This design was run with a modified .lib file in place of the original IHP SG13G2 PDK's. Gate delays, capacitances and power were changed (see the excerpt below), so these are not the results of the original IHP SG13G2. The PDK's .lef, .gds and wire RC files are unchanged.

[src/rtl/rr_arbiter4_pkg.sv]
// Shared definitions for the 4-requester round-robin arbiter: sizes,
// FSM encodings and the rotating-priority pick function.
package rr_arbiter4_pkg;

  localparam int N_REQ = 4;
  localparam int IDX_W = 2;

  localparam logic [0:0] ST_IDLE = 1'b0;
  localparam logic [0:0] ST_BUSY = 1'b1;

  // Returns the first requester found in the order last+1 .. last+4 (mod 4).
  // Searching from lowest priority upward lets the last hit be the winner.
  function automatic logic [IDX_W-1:0] rr_pick(input logic [N_REQ-1:0] req,
                                               input logic [IDX_W-1:0] last);
    logic [IDX_W-1:0] idx;
    logic [IDX_W-1:0] pick;
    pick = last;
    for (int k = N_REQ; k >= 1; k--) begin
      idx = last + IDX_W'(k);
      if (req[idx]) pick = idx;
    end
    return pick;
  endfunction

  function automatic logic [N_REQ-1:0] idx_to_onehot(input logic [IDX_W-1:0] idx);
    logic [N_REQ-1:0] oh;
    oh = '0;
    oh[idx] = 1'b1;
    return oh;
  endfunction

endpackage

[src/rtl/mux4to1.sv]
// Combinational 4-to-1 data selector used as the arbiter's shared data path.
module mux4to1 #(
  parameter int WIDTH = 8
) (
  input  logic [1:0]       sel,
  input  logic [WIDTH-1:0] in0,
  input  logic [WIDTH-1:0] in1,
  input  logic [WIDTH-1:0] in2,
  input  logic [WIDTH-1:0] in3,
  output logic [WIDTH-1:0] out
);

  always_comb begin
    out = in0;
    case (sel)
      2'd0: out = in0;
      2'd1: out = in1;
      2'd2: out = in2;
      2'd3: out = in3;
      default: out = in0;
    endcase
  end

endmodule

[src/rtl/rr_arbiter4.sv]
// Round-robin arbiter for four requesters with an IDLE/BUSY grant FSM and
// a shared data mux driven by the registered grant index.
module rr_arbiter4
  import rr_arbiter4_pkg::*;
#(
  parameter int WIDTH = 8
) (
  input  logic             clock_i,
  input  logic             reset_i,
  input  logic [3:0]       req_i,
  input  logic [WIDTH-1:0] data0_i,
  input  logic [WIDTH-1:0] data1_i,
  input  logic [WIDTH-1:0] data2_i,
  input  logic [WIDTH-1:0] data3_i,
  input  logic             ack_i,
  output logic [3:0]       gnt_o,
  output logic [3:0]       done_o,
  output logic [1:0]       select_o,
  output logic             valid_o,
  output logic [WIDTH-1:0] data_o,
  output logic [0:0]       state_o
);

  // Handshake: data_o is offered while valid_o=1; a transfer completes in a
  // cycle with valid_o=1 and ack_i=1. ack_i with valid_o=0 has no effect.

  logic [0:0]       state;
  logic [IDX_W-1:0] last;
  logic [IDX_W-1:0] winner;
  logic             xfer;

  assign winner = rr_pick(req_i, last);
  assign xfer   = valid_o & ack_i;

  always_ff @(posedge clock_i or posedge reset_i) begin
    if (reset_i) begin
      state    <= ST_IDLE;
      last     <= 2'd3;
      gnt_o    <= '0;
      select_o <= '0;
      valid_o  <= 1'b0;
    end else begin
      case (state)
        ST_IDLE: begin
          if (req_i != '0) begin
            state    <= ST_BUSY;
            select_o <= winner;
            gnt_o    <= idx_to_onehot(winner);
            valid_o  <= 1'b1;
          end
        end
        ST_BUSY: begin
          // Grant is frozen until the downstream accepts; req_i is ignored.
          if (ack_i) begin
            state   <= ST_IDLE;
            last    <= select_o;
            gnt_o   <= '0;
            valid_o <= 1'b0;
          end
        end
        default: begin
          state   <= ST_IDLE;
          gnt_o   <= '0;
          valid_o <= 1'b0;
        end
      endcase
    end
  end

  assign done_o  = gnt_o & {4{xfer}};
  assign state_o = state;

  mux4to1 #(.WIDTH(WIDTH)) u_data_mux (
    .sel (select_o),
    .in0 (data0_i),
    .in1 (data1_i),
    .in2 (data2_i),
    .in3 (data3_i),
    .out (data_o)
  );

endmodule

[config.mk]
export PLATFORM = ihp-sg13g2
export DESIGN_NAME = rr_arbiter4
export DESIGN_NICKNAME = d
export VERILOG_FILES = /design/src/rtl/rr_arbiter4_pkg.sv /design/src/rtl/mux4to1.sv /design/src/rtl/rr_arbiter4.sv
export SDC_FILE = /design/constraint.sdc
export NUM_CORES = 1
export LEC_CHECK = 0
export ABC_AREA = 1
export ABC_CLOCK_PERIOD_IN_PS = 900
export BUFFER_PORTS_ARGS = -buffer_cell sg13g2_buf_2
export CAP_MARGIN = 20
export CORE_AREA = 18 18 81 84
export DETAILED_ROUTE_END_ITERATION = 7
export DIE_AREA = 0 0 99 102
export LIB_FILES = /design/modified/sg13g2_stdcell_typ_1p20V_25C.lib
export PLACE_DENSITY = 0.86
export SLEW_MARGIN = 30
export SYNTH_ARGS = -nofsm -noshare
export SYNTH_HDL_FRONTEND = slang
export SYNTH_SLANG_ARGS = --single-unit
[constraint.sdc]
create_clock -name clock_i -period 0.9 [get_ports clock_i]
set_input_delay 0.27 -clock clock_i [delete_from_list [all_inputs] [get_ports clock_i]]
set_output_delay 0.27 -clock clock_i [all_outputs]
set_load 0.02 [all_outputs]
[ihp-sg13g2_excerpts/config.mk]
# From ihp-sg13g2/config.mk (excerpt)
# A value set with ?= is a default, which the design's own settings replace.
export DONT_USE_CELLS += \
sg13g2_lgcp_1 \
sg13g2_sighold \
sg13g2_slgcp_1 \
sg13g2_dfrbp_2
export CORE_MARGIN ?= 17.5
export PLACE_DENSITY ?= 0.65
export MIN_ROUTING_LAYER    ?= Metal2
export MAX_ROUTING_LAYER    ?= Metal5
[ihp-sg13g2_excerpts/tech.lef]
# From ihp-sg13g2/lef/sg13g2_tech.lef (excerpt)
LAYER Metal1
  TYPE ROUTING ;
  DIRECTION HORIZONTAL ;
  PITCH 0.42 ;
  WIDTH 0.16 ;
END Metal1
LAYER Metal2
  TYPE ROUTING ;
  DIRECTION VERTICAL ;
  PITCH 0.48 ;
  WIDTH 0.20 ;
END Metal2
LAYER Metal3
  TYPE ROUTING ;
  DIRECTION HORIZONTAL ;
  PITCH 0.42 ;
  WIDTH 0.20 ;
END Metal3
LAYER Metal4
  TYPE ROUTING ;
  DIRECTION VERTICAL ;
  PITCH 0.48 ;
  WIDTH 0.20 ;
END Metal4
LAYER Metal5
  TYPE ROUTING ;
  DIRECTION HORIZONTAL ;
  PITCH 0.42 ;
  WIDTH 0.20 ;
END Metal5
# From ihp-sg13g2/lef/sg13g2_stdcell.lef (excerpt)
SITE CoreSite
  CLASS CORE ;
  SIZE 0.48 BY 3.78 ;
END CoreSite
[ihp-sg13g2_excerpts/setRC.tcl]
# From ihp-sg13g2/setRC.tcl (excerpt)
# Resistance in kohm and capacitance in pF, per um of wire. Final timing uses extracted values instead.
set_layer_rc -layer Metal2 -resistance 2.53519E-03 -capacitance 1.69121E-04
set_layer_rc -layer Metal3 -resistance 1.54329E-03 -capacitance 1.82832E-04
set_layer_rc -layer Metal4 -resistance 6.31424E-04 -capacitance 1.66454E-04
set_layer_rc -layer Metal5 -resistance 6.84051E-04 -capacitance 8.57431E-05
set_wire_rc -signal -resistance 2.07259E-03 -capacitance 1.73072E-04
set_wire_rc -clock -resistance 2.48603E-03 -capacitance 1.44812E-04
[ihp-sg13g2_excerpts/modified/cells.lib]
/* Modified .lib (not the original IHP SG13G2 values) */
/* Excerpt of the modified library that the flow read. Cells: for some kinds of gate, the type with
   the most instances after synthesis. It also covers part of the worst setup path after synthesis.
   Some of that path's arcs have their delay table, with only the index points near the path's slews
   and loads. The other tables are samples, cut to their first index points. Other cells, attributes
   and tables are omitted. */
/* /design/modified/sg13g2_stdcell_typ_1p20V_25C.lib (modified) */
library (sg13g2_stdcell_typ_1p20V_25C) {
  delay_model : table_lookup;
  capacitive_load_unit (1,pf);
  leakage_power_unit : "1pW";
  time_unit : "1ns";
  voltage_unit : "1V";
  nom_voltage : 1.2;
  power_lut_template (POWER_7x7ds1) {
    variable_1 : input_transition_time;
    variable_2 : total_output_net_capacitance;
  }
  lu_table_template (TIMING_DELAY_7x7ds1) {
    variable_1 : input_net_transition;
    variable_2 : total_output_net_capacitance;
  }
  power_lut_template (passive_POWER_7x1ds1) {
    variable_1 : input_transition_time;
  }
  cell (sg13g2_and3_1) {
    area : 12.7008;
    cell_leakage_power : 212.66;
    pin (X) {
      direction : "output";
      function : "(A*B*C)";
      timing () {
        related_pin : "A";
        timing_sense : positive_unate;
        timing_type : combinational;
        cell_rise (TIMING_DELAY_7x7ds1) {
          index_1 ("0.0186, 0.0966, 0.174");
          index_2 ("0.001, 0.0234, 0.039");
          values ( \
            "0.0872034, 0.160543, 0.203187", \
            "0.118049, 0.191883, 0.234807", \
            "0.140504, 0.215827, 0.258772" \
          );
        }
      }
    }
    pin (A) {
      direction : "input";
      capacitance : 0.00228215;
      rise_capacitance : 0.00227574;
      fall_capacitance : 0.00228855;
    }
    pin (B) {
      direction : "input";
      capacitance : 0.00226297;
      rise_capacitance : 0.00230088;
      fall_capacitance : 0.00222506;
    }
    pin (C) {
      direction : "input";
      capacitance : 0.00227023;
      rise_capacitance : 0.00231895;
      fall_capacitance : 0.00222151;
    }
  }
  cell (sg13g2_buf_8) {
    area : 23.5872;
    cell_leakage_power : 1399.23;
    pin (X) {
      direction : "output";
      function : "A";
      timing () {
        related_pin : "A";
        timing_sense : positive_unate;
        timing_type : combinational;
        cell_rise (TIMING_DELAY_7x7ds1) {
          index_1 ("0.0186, 0.0966, 0.174");
          index_2 ("0.001, 0.1872, 0.312");
          values ( \
            "0.0446963, 0.102969, 0.138062", \
            "0.0749428, 0.134156, 0.16913", \
            "0.0946208, 0.155405, 0.190304" \
          );
        }
      }
    }
    pin (A) {
      direction : "input";
      capacitance : 0.0107072;
      rise_capacitance : 0.0108861;
      fall_capacitance : 0.0105284;
    }
  }
  cell (sg13g2_dfrbpq_1) {
    area : 48.9888;
    cell_leakage_power : 1179.29;
    pin (Q) {
      direction : "output";
      function : "IQ";
      timing () {
        related_pin : "CLK";
        timing_sense : non_unate;
        timing_type : rising_edge;
        cell_rise (TIMING_DELAY_7x7ds1) {
          index_1 ("0.0186, 0.0966");
          index_2 ("0.039, 0.0648, 0.108");
          values ( \
            "0.320495, 0.407458, 0.552104", \
            "0.366792, 0.453322, 0.598063" \
          );
        }
      }
    }
    pin (CLK) {
      direction : "input";
      capacitance : 0.00290816;
      rise_capacitance : 0.00311782;
      fall_capacitance : 0.00266357;
      internal_power () {
        rise_power (passive_POWER_7x1ds1) {
          index_1 ("0.0186, 0.0966, 0.174");
          values ( \
            "0.0140294, 0.0135388, 0.0135724" \
          );
        }
      }
    }
    pin (D) {
      direction : "input";
      capacitance : 0.0014906;
      rise_capacitance : 0.00148001;
      fall_capacitance : 0.00150121;
    }
    pin (RESET_B) {
      direction : "input";
      capacitance : 0.00534099;
      rise_capacitance : 0.00535142;
      fall_capacitance : 0.0053323;
    }
    ff (IQ,IQN) {
      clear : "RESET_B'";
      clocked_on : "CLK";
      next_state : "D";
    }
  }
  cell (sg13g2_inv_1) {
    area : 5.4432;
    cell_leakage_power : 90.0946;
    pin (Y) {
      direction : "output";
      function : "!(A)";
      timing () {
        related_pin : "A";
        timing_sense : negative_unate;
        timing_type : combinational;
        cell_rise (TIMING_DELAY_7x7ds1) {
          index_1 ("0.0186, 0.0966");
          index_2 ("0.001, 0.0234");
          values ( \
            "0.0160405, 0.0662196", \
            "0.0310701, 0.0993556" \
          );
        }
      }
      internal_power () {
        related_pin : "A";
        rise_power (POWER_7x7ds1) {
          index_1 ("0.0186, 0.0966");
          index_2 ("0.001, 0.0234, 0.039");
          values ( \
            "0.00242939, 0.00312405, 0.0031145", \
            "0.00242867, 0.00273736, 0.00286002" \
          );
        }
      }
    }
    pin (A) {
      direction : "input";
      capacitance : 0.00275275;
      rise_capacitance : 0.00280243;
      fall_capacitance : 0.00270308;
    }
  }
  cell (sg13g2_nand2_1) {
    area : 7.2576;
    cell_leakage_power : 108.869;
    pin (Y) {
      direction : "output";
      function : "!(A*B)";
      timing () {
        related_pin : "A";
        timing_sense : negative_unate;
        timing_type : combinational;
        cell_rise (TIMING_DELAY_7x7ds1) {
          index_1 ("0.0966, 0.174");
          index_2 ("0.001, 0.0234");
          values ( \
            "0.0319051, 0.0945445", \
            "0.0395509, 0.119215" \
          );
        }
      }
      internal_power () {
        related_pin : "B";
        rise_power (POWER_7x7ds1) {
          index_1 ("0.0186, 0.0966");
          index_2 ("0.001, 0.0234, 0.039");
          values ( \
            "0.00253196, 0.00272346, 0.00269143", \
            "0.00233394, 0.00254677, 0.00255351" \
          );
        }
      }
    }
    pin (A) {
      direction : "input";
      capacitance : 0.00294365;
      rise_capacitance : 0.00298619;
      fall_capacitance : 0.0029011;
    }
    pin (B) {
      direction : "input";
      capacitance : 0.00303768;
      rise_capacitance : 0.00315795;
      fall_capacitance : 0.0029174;
    }
  }
  cell (sg13g2_nand4_1) {
    area : 10.8864;
    pin (Y) {
      direction : "output";
      function : "!(A*B*C*D)";
      timing () {
        related_pin : "D";
        timing_sense : negative_unate;
        timing_type : combinational;
        cell_fall (TIMING_DELAY_7x7ds1) {
          index_1 ("0.0186, 0.0966");
          index_2 ("0.001, 0.0234");
          values ( \
            "0.0605581, 0.19045", \
            "0.0794196, 0.211689" \
          );
        }
      }
    }
    pin (A) {
      direction : "input";
      capacitance : 0.00292845;
      rise_capacitance : 0.00296052;
      fall_capacitance : 0.00289637;
    }
    pin (B) {
      direction : "input";
      capacitance : 0.00307055;
      rise_capacitance : 0.00316912;
      fall_capacitance : 0.00297196;
    }
    pin (C) {
      direction : "input";
      capacitance : 0.00308965;
      rise_capacitance : 0.00320119;
      fall_capacitance : 0.00297811;
    }
    pin (D) {
      direction : "input";
      capacitance : 0.00305933;
      rise_capacitance : 0.0031837;
      fall_capacitance : 0.00293497;
    }
  }
  cell (sg13g2_nor2_1) {
    area : 7.2576;
    cell_leakage_power : 149.262;
    pin (Y) {
      direction : "output";
      function : "!(A+B)";
      timing () {
        related_pin : "B";
        timing_sense : negative_unate;
        timing_type : combinational;
        cell_fall (TIMING_DELAY_7x7ds1) {
          index_1 ("0.174, 0.3294");
          index_2 ("0.001, 0.0234");
          values ( \
            "0.0474529, 0.134117", \
            "0.0599162, 0.178836" \
          );
        }
      }
    }
    pin (A) {
      direction : "input";
      capacitance : 0.00331434;
      rise_capacitance : 0.00328328;
      fall_capacitance : 0.00334541;
    }
    pin (B) {
      direction : "input";
      capacitance : 0.00318178;
      rise_capacitance : 0.00326212;
      fall_capacitance : 0.00310142;
    }
  }
  cell (sg13g2_o21ai_1) {
    area : 9.072;
    cell_leakage_power : 217.821;
    pin (Y) {
      direction : "output";
      function : "!((A1+A2)*B1)";
      timing () {
        related_pin : "A1";
        timing_sense : negative_unate;
        timing_type : combinational;
        cell_rise (TIMING_DELAY_7x7ds1) {
          index_1 ("0.0186, 0.0966");
          index_2 ("0.001, 0.0234, 0.039");
          values ( \
            "0.0501311, 0.16772, 0.248238", \
            "0.0715112, 0.192024, 0.272754" \
          );
        }
      }
    }
    pin (A1) {
      direction : "input";
      capacitance : 0.00387728;
      rise_capacitance : 0.00398381;
      fall_capacitance : 0.00377076;
    }
    pin (A2) {
      direction : "input";
      capacitance : 0.00384169;
      rise_capacitance : 0.00405667;
      fall_capacitance : 0.00362671;
    }
    pin (B1) {
      direction : "input";
      capacitance : 0.00369107;
      rise_capacitance : 0.00379456;
      fall_capacitance : 0.00358759;
    }
  }
}
# results with the modified .lib
=== Use of the excerpt's cells after synthesis ===
{| class="wikitable"
|+ Instances and area
! library cell !! count !! area of all instances (um^2)
|-
| nand2_1 || 73 || 529.8
|-
| inv_1 || 11 || 59.9
|-
| dfrbpq_1 || 10 || 489.9
|-
| nand4_1 || 8 || 87.1
|-
| o21ai_1 || 6 || 54.4
|-
| and3_1 || 4 || 50.8
|-
| nor2_1 || 3 || 21.8
|-
| buf_8 || 1 || 23.6
|-
| types not in the excerpt (3) || 33 || 321.1
|-
| total || 149 || 1638.4
|}

=== Cell delays on the worst setup path before layout ===
No wires, ideal clock.

* Path type: register to output
* Clock arrival at the launching flip-flop: 0.0000 ns

{| class="wikitable"
|+ Arc by arc
! library cell !! pins !! edge in and out !! slew at the input (ns) !! fanout !! load (pF) !! cell delay (ns) !! output arrival (ns)
|-
| dfrbpq_1 || CLK->Q || rise->rise || 0.0000 || 7 || 0.0400 || 0.3128 || 0.3128
|-
| nor2_1 || B->Y || rise->fall || 0.2052 || 8 || 0.0232 || 0.1423 || 0.4552
|-
| nand2_1 || A->Y || fall->rise || 0.1010 || 1 || 0.0032 || 0.0385 || 0.4937
|-
| nand4_1 || D->Y || rise->fall || 0.0294 || 1 || 0.0200 || 0.1736 || 0.6673
|}

* Data arrival time: 0.6673 ns
* Data required time: 0.6300 ns
* Slack: -0.0373 ns

# results with the modified .lib
==> impl_summary.log <==
INFO  metric status = complete, but fails checks
INFO  metric failed_checks = negative setup slack
INFO  metric synth_warnings = 1
INFO  metric crit_arrival = between 0.7 and 0.8 ns
INFO  metric worstSkewPairLatency = 0.13 ns
INFO  metric grt_util_all_layers = 5.71%
INFO  metric synth_area = 1640 sq um
INFO  metric postSynthNetCount = 188
INFO  metric drt-vias-per-instance = around 5.0
INFO  metric diodes = 0
INFO  metric grt_first_pass_wirelength = around 6.6 mm
INFO  metric hold_start = ack_i
INFO  metric leakagePower = 222 nW
INFO  metric fillerInstances = 244
INFO  metric ant_nets = 0
INFO  metric max_freq = 1020 MHz
INFO  metric die_height = slightly above 100 um
INFO  metric cts_tree = built
INFO  metric clock_transition_at_path_regs = around 0.050 ns
INFO  metric yosys.area_share.simple = 59.5%
INFO  metric finalWeightedCongestion = between 0.4 and 0.5
INFO  metric worst_hold_path_type = in2reg
INFO  metric period_share = 109%
INFO  metric syn_to_final_growth = 38.6%
INFO  metric yosys-top-cells-area = sg13g2_nand2_1, sg13g2_dfrbpq_1, sg13g2_nand2_2, sg13g2_nand3_1, sg13g2_nand4_1
INFO  metric worst_hold_path_ep = state_o
INFO  metric drive_above_1_share = 43.2%
INFO  metric wire_per_inst = around 19 um
INFO  metric rows = 17
INFO  metric rsz0062_at_grt = yes
INFO  metric detail_route.wirelength = 4.24 mm
INFO  metric hold_path_depth = 2
INFO  metric post_synthesis_cell_type_with_the_largest_combined_area = sg13g2_nand2_1
INFO  metric synthDominantCellAreaShare = 32.3%
INFO  metric synth.yosys.seq_area_share = 29.9%
INFO  metric crit-reg2reg-capture = gnt_o[0]
INFO  metric place_worst_setup_slack = 0.00938 ns
INFO  metric drv_fanout = 0
INFO  metric slew-limit-headroom = 94.1%
INFO  metric final.setup_skew = approximately 0.0091 ns
INFO  metric power.sequential.fraction = 34.4%
INFO  metric synth.most_common_cell = sg13g2_nand2_1
INFO  metric hold-worst-slack = approximately 0.28 ns
INFO  metric cts-root-to-sink-buffers = 2
INFO  metric slew_viol_final = 0
INFO  metric placedInstanceArea = 2220 sq um
INFO  metric via_count_of_the_first_global_routing_pass = between 1k and 1.5k
INFO  metric die_area = 10100 sq um
INFO  metric htreeDepth = 1
INFO  metric p_comb_share = approximately three fifths
INFO  metric core_region_area = 4010 sq um
INFO  metric synth_mux_area_share = 0%
INFO  metric ys_seq_elements = 10
INFO  metric power-per-cell-area = 1600 nW/um^2
INFO  metric final_net_count = 260
INFO  metric port-buffer-count = 58
INFO  metric power.share.switching = 40.0%
INFO  metric dieWidth = around 99 um
INFO  metric number_of_max_cap_violations = 0
INFO  metric post_synthesis_compound_gate_area_fraction = 3.32%
INFO  metric reg2reg_setup_slack = -0.01 ns
INFO  metric final_area = between 2000 and 2500 sq um
INFO  metric internal_power = 2.18 mW
INFO  metric r2r.worst_path.cells = 11
INFO  metric yosys.cell_types.count = 11
INFO  metric drc = 0
INFO  metric finalWorstSetupSlack = -0.0781 ns
INFO  metric detailroute.via_count = 1098
INFO  metric post_synth.cell_area_avg = approximately 11 sq um
INFO  metric timing_worst_slew_pin_value = 0.148 ns
INFO  metric worstSetupPathType = reg2out
INFO  metric timing.final.crit_period = approximately 0.98 ns
INFO  metric taps = 0
INFO  metric critical_path.startpoint_type = flop
INFO  metric crit_path_start = select_o[1]
INFO  metric top_level_ports = 59
INFO  metric synth_comb_area_leader = simple AND/OR/NAND/NOR gates
INFO  metric total_switching_power = 1.46 mW
INFO  metric grt_antenna_before_repair = 0
INFO  metric drtPass1Iterations = 4
INFO  metric drtIter0Drc = 60
INFO  metric number_of_cells_produced_by_synthesis = 149
INFO  metric pwr-share-clk = under 10%
INFO  metric setup_viol = 9
INFO  metric numCtsBuffers = 3
INFO  metric timing.critical_path.required = ~0.63 ns
INFO  metric total_power = 3.64 mW
INFO  metric endpoint_kind = output port
INFO  metric grt_start_max_net_pins = 9
INFO  metric finish.cell_count_without_fillers = 220
INFO  metric crit-reg2reg-launch = last[0]
INFO  metric worst_ir_drop_vdd = 0.0231 V
INFO  metric placed_cells_incl_taps = 214
INFO  metric synth-main-ff-cell = sg13g2_dfrbpq_1
INFO  metric dp.final_hpwl = between 3 and 4 mm
INFO  metric floorplan.initialDensity = 40.9%
INFO  metric clock-root-buffer = sg13g2_buf_2
INFO  metric grt_remaining_overflow = 0
INFO  metric synth.top_cells.by_count = sg13g2_nand2_1, sg13g2_nand2_2, sg13g2_inv_1, sg13g2_nand3_1, sg13g2_dfrbpq_1
INFO  metric hold_viol = 0
INFO  metric synth_xor_area_share = 0%
INFO  metric timing.critical_path.fanout_max = 8
INFO  metric clock_sinks = 10
-- critical path, cell delays in order (launching register included) --
cell and delay, ns:
sg13g2_dfrbpq_2 0.26, sg13g2_nand2_1 0.04, sg13g2_inv_2 0.05, sg13g2_nand2_1 0.04, sg13g2_nand4_1 0.10, sg13g2_buf_2 0.10
-- how the worst max path moves through the flow --
stage	to	slack, ns	depth (start not counted)
after floorplan	data_o[0]	0.04	5
after global placement	gnt_o[0]	0.02	11
after detailed placement	data_o[3]	0.009	5
after CTS	data_o[3]	-0.09	5
after global routing	data_o[4]	-0.14	5
final	data_o[3]	-0.08	5
-- per-stage QoR --
step	util [%]	setup TNS (ns)
after global routing	56.7	-1.53
after CTS	56.6	-0.712
after global placement	55.2	0
after detailed placement	55.2	0
after floorplan	-	0
final	56.7	-0.578
-- placed cells by master (no fill, tap or decap), drive strengths merged --
cell / netlist / layout
and3: 4 / 4
nand3: 11 / 11
inv: 16 / 17
o21ai: 6 / 6
nand2: 90 / 90
nand4: 8 / 8
buf: 1 / 71
dfrbpq: 10 / 10
nor2: 3 / 3
-- kinds of logic after synthesis --
| kind of cell | Yosys count |
|---|---|
| AO/OA/AOI/OAI | 6 |
| buffers and inverters | 17 |
| flip-flops | 10 |
| AND/OR/NAND/NOR | 116 |
-- power by group through the flow --
stage	registers [mW]	logic (mW)	clock network, mW
after CTS	1.24	2.21	0.182
after global routing	1.28	2.45	0.202
after floorplan	1.32	1.40	0
after detailed placement	1.26	2.17	0
final	1.25	2.21	0.181
after global placement	1.26	2.14	0
-- flip-flops by register name, indices dropped and copies added, names as in the netlist --
name,flops
gnt_o,4
last,2
select_o,2
state_o,1
valid_o,1
-- metal layers --
layer | track usage (%) | vias up | routed length, um
Metal5 | 0 | - | 0
Metal4 | 0 | 0 | 55
Metal3 | 8.99 | 12 | 1940
Metal2 | 14.3 | 468 | 2250
Metal1 | - | 618 | -
-- area by class of cell --
| class | count | area [sq um] | share of cell area (%) |
|---|---|---|---|
| clock inverters | 1 | 5.44 | 0.240 |
| inverters | 16 | 102 | 4.47 |
| clock buffers | 3 | 27.2 | 1.20 |
| multi-input cells | 122 | 1040 | 45.6 |
| repair buffers | 68 | 604 | 26.6 |
| flip-flops and latches | 10 | 497 | 21.9 |
-- repair_timing --
item	CTS	global route
gates resized for setup	3	2
hold buffers	0	0
gates cloned	0	0
pin swaps	3	6
setup buffers	2	0
setup endpoints to repair	9	18
Power figures use the tool's default switching activity.
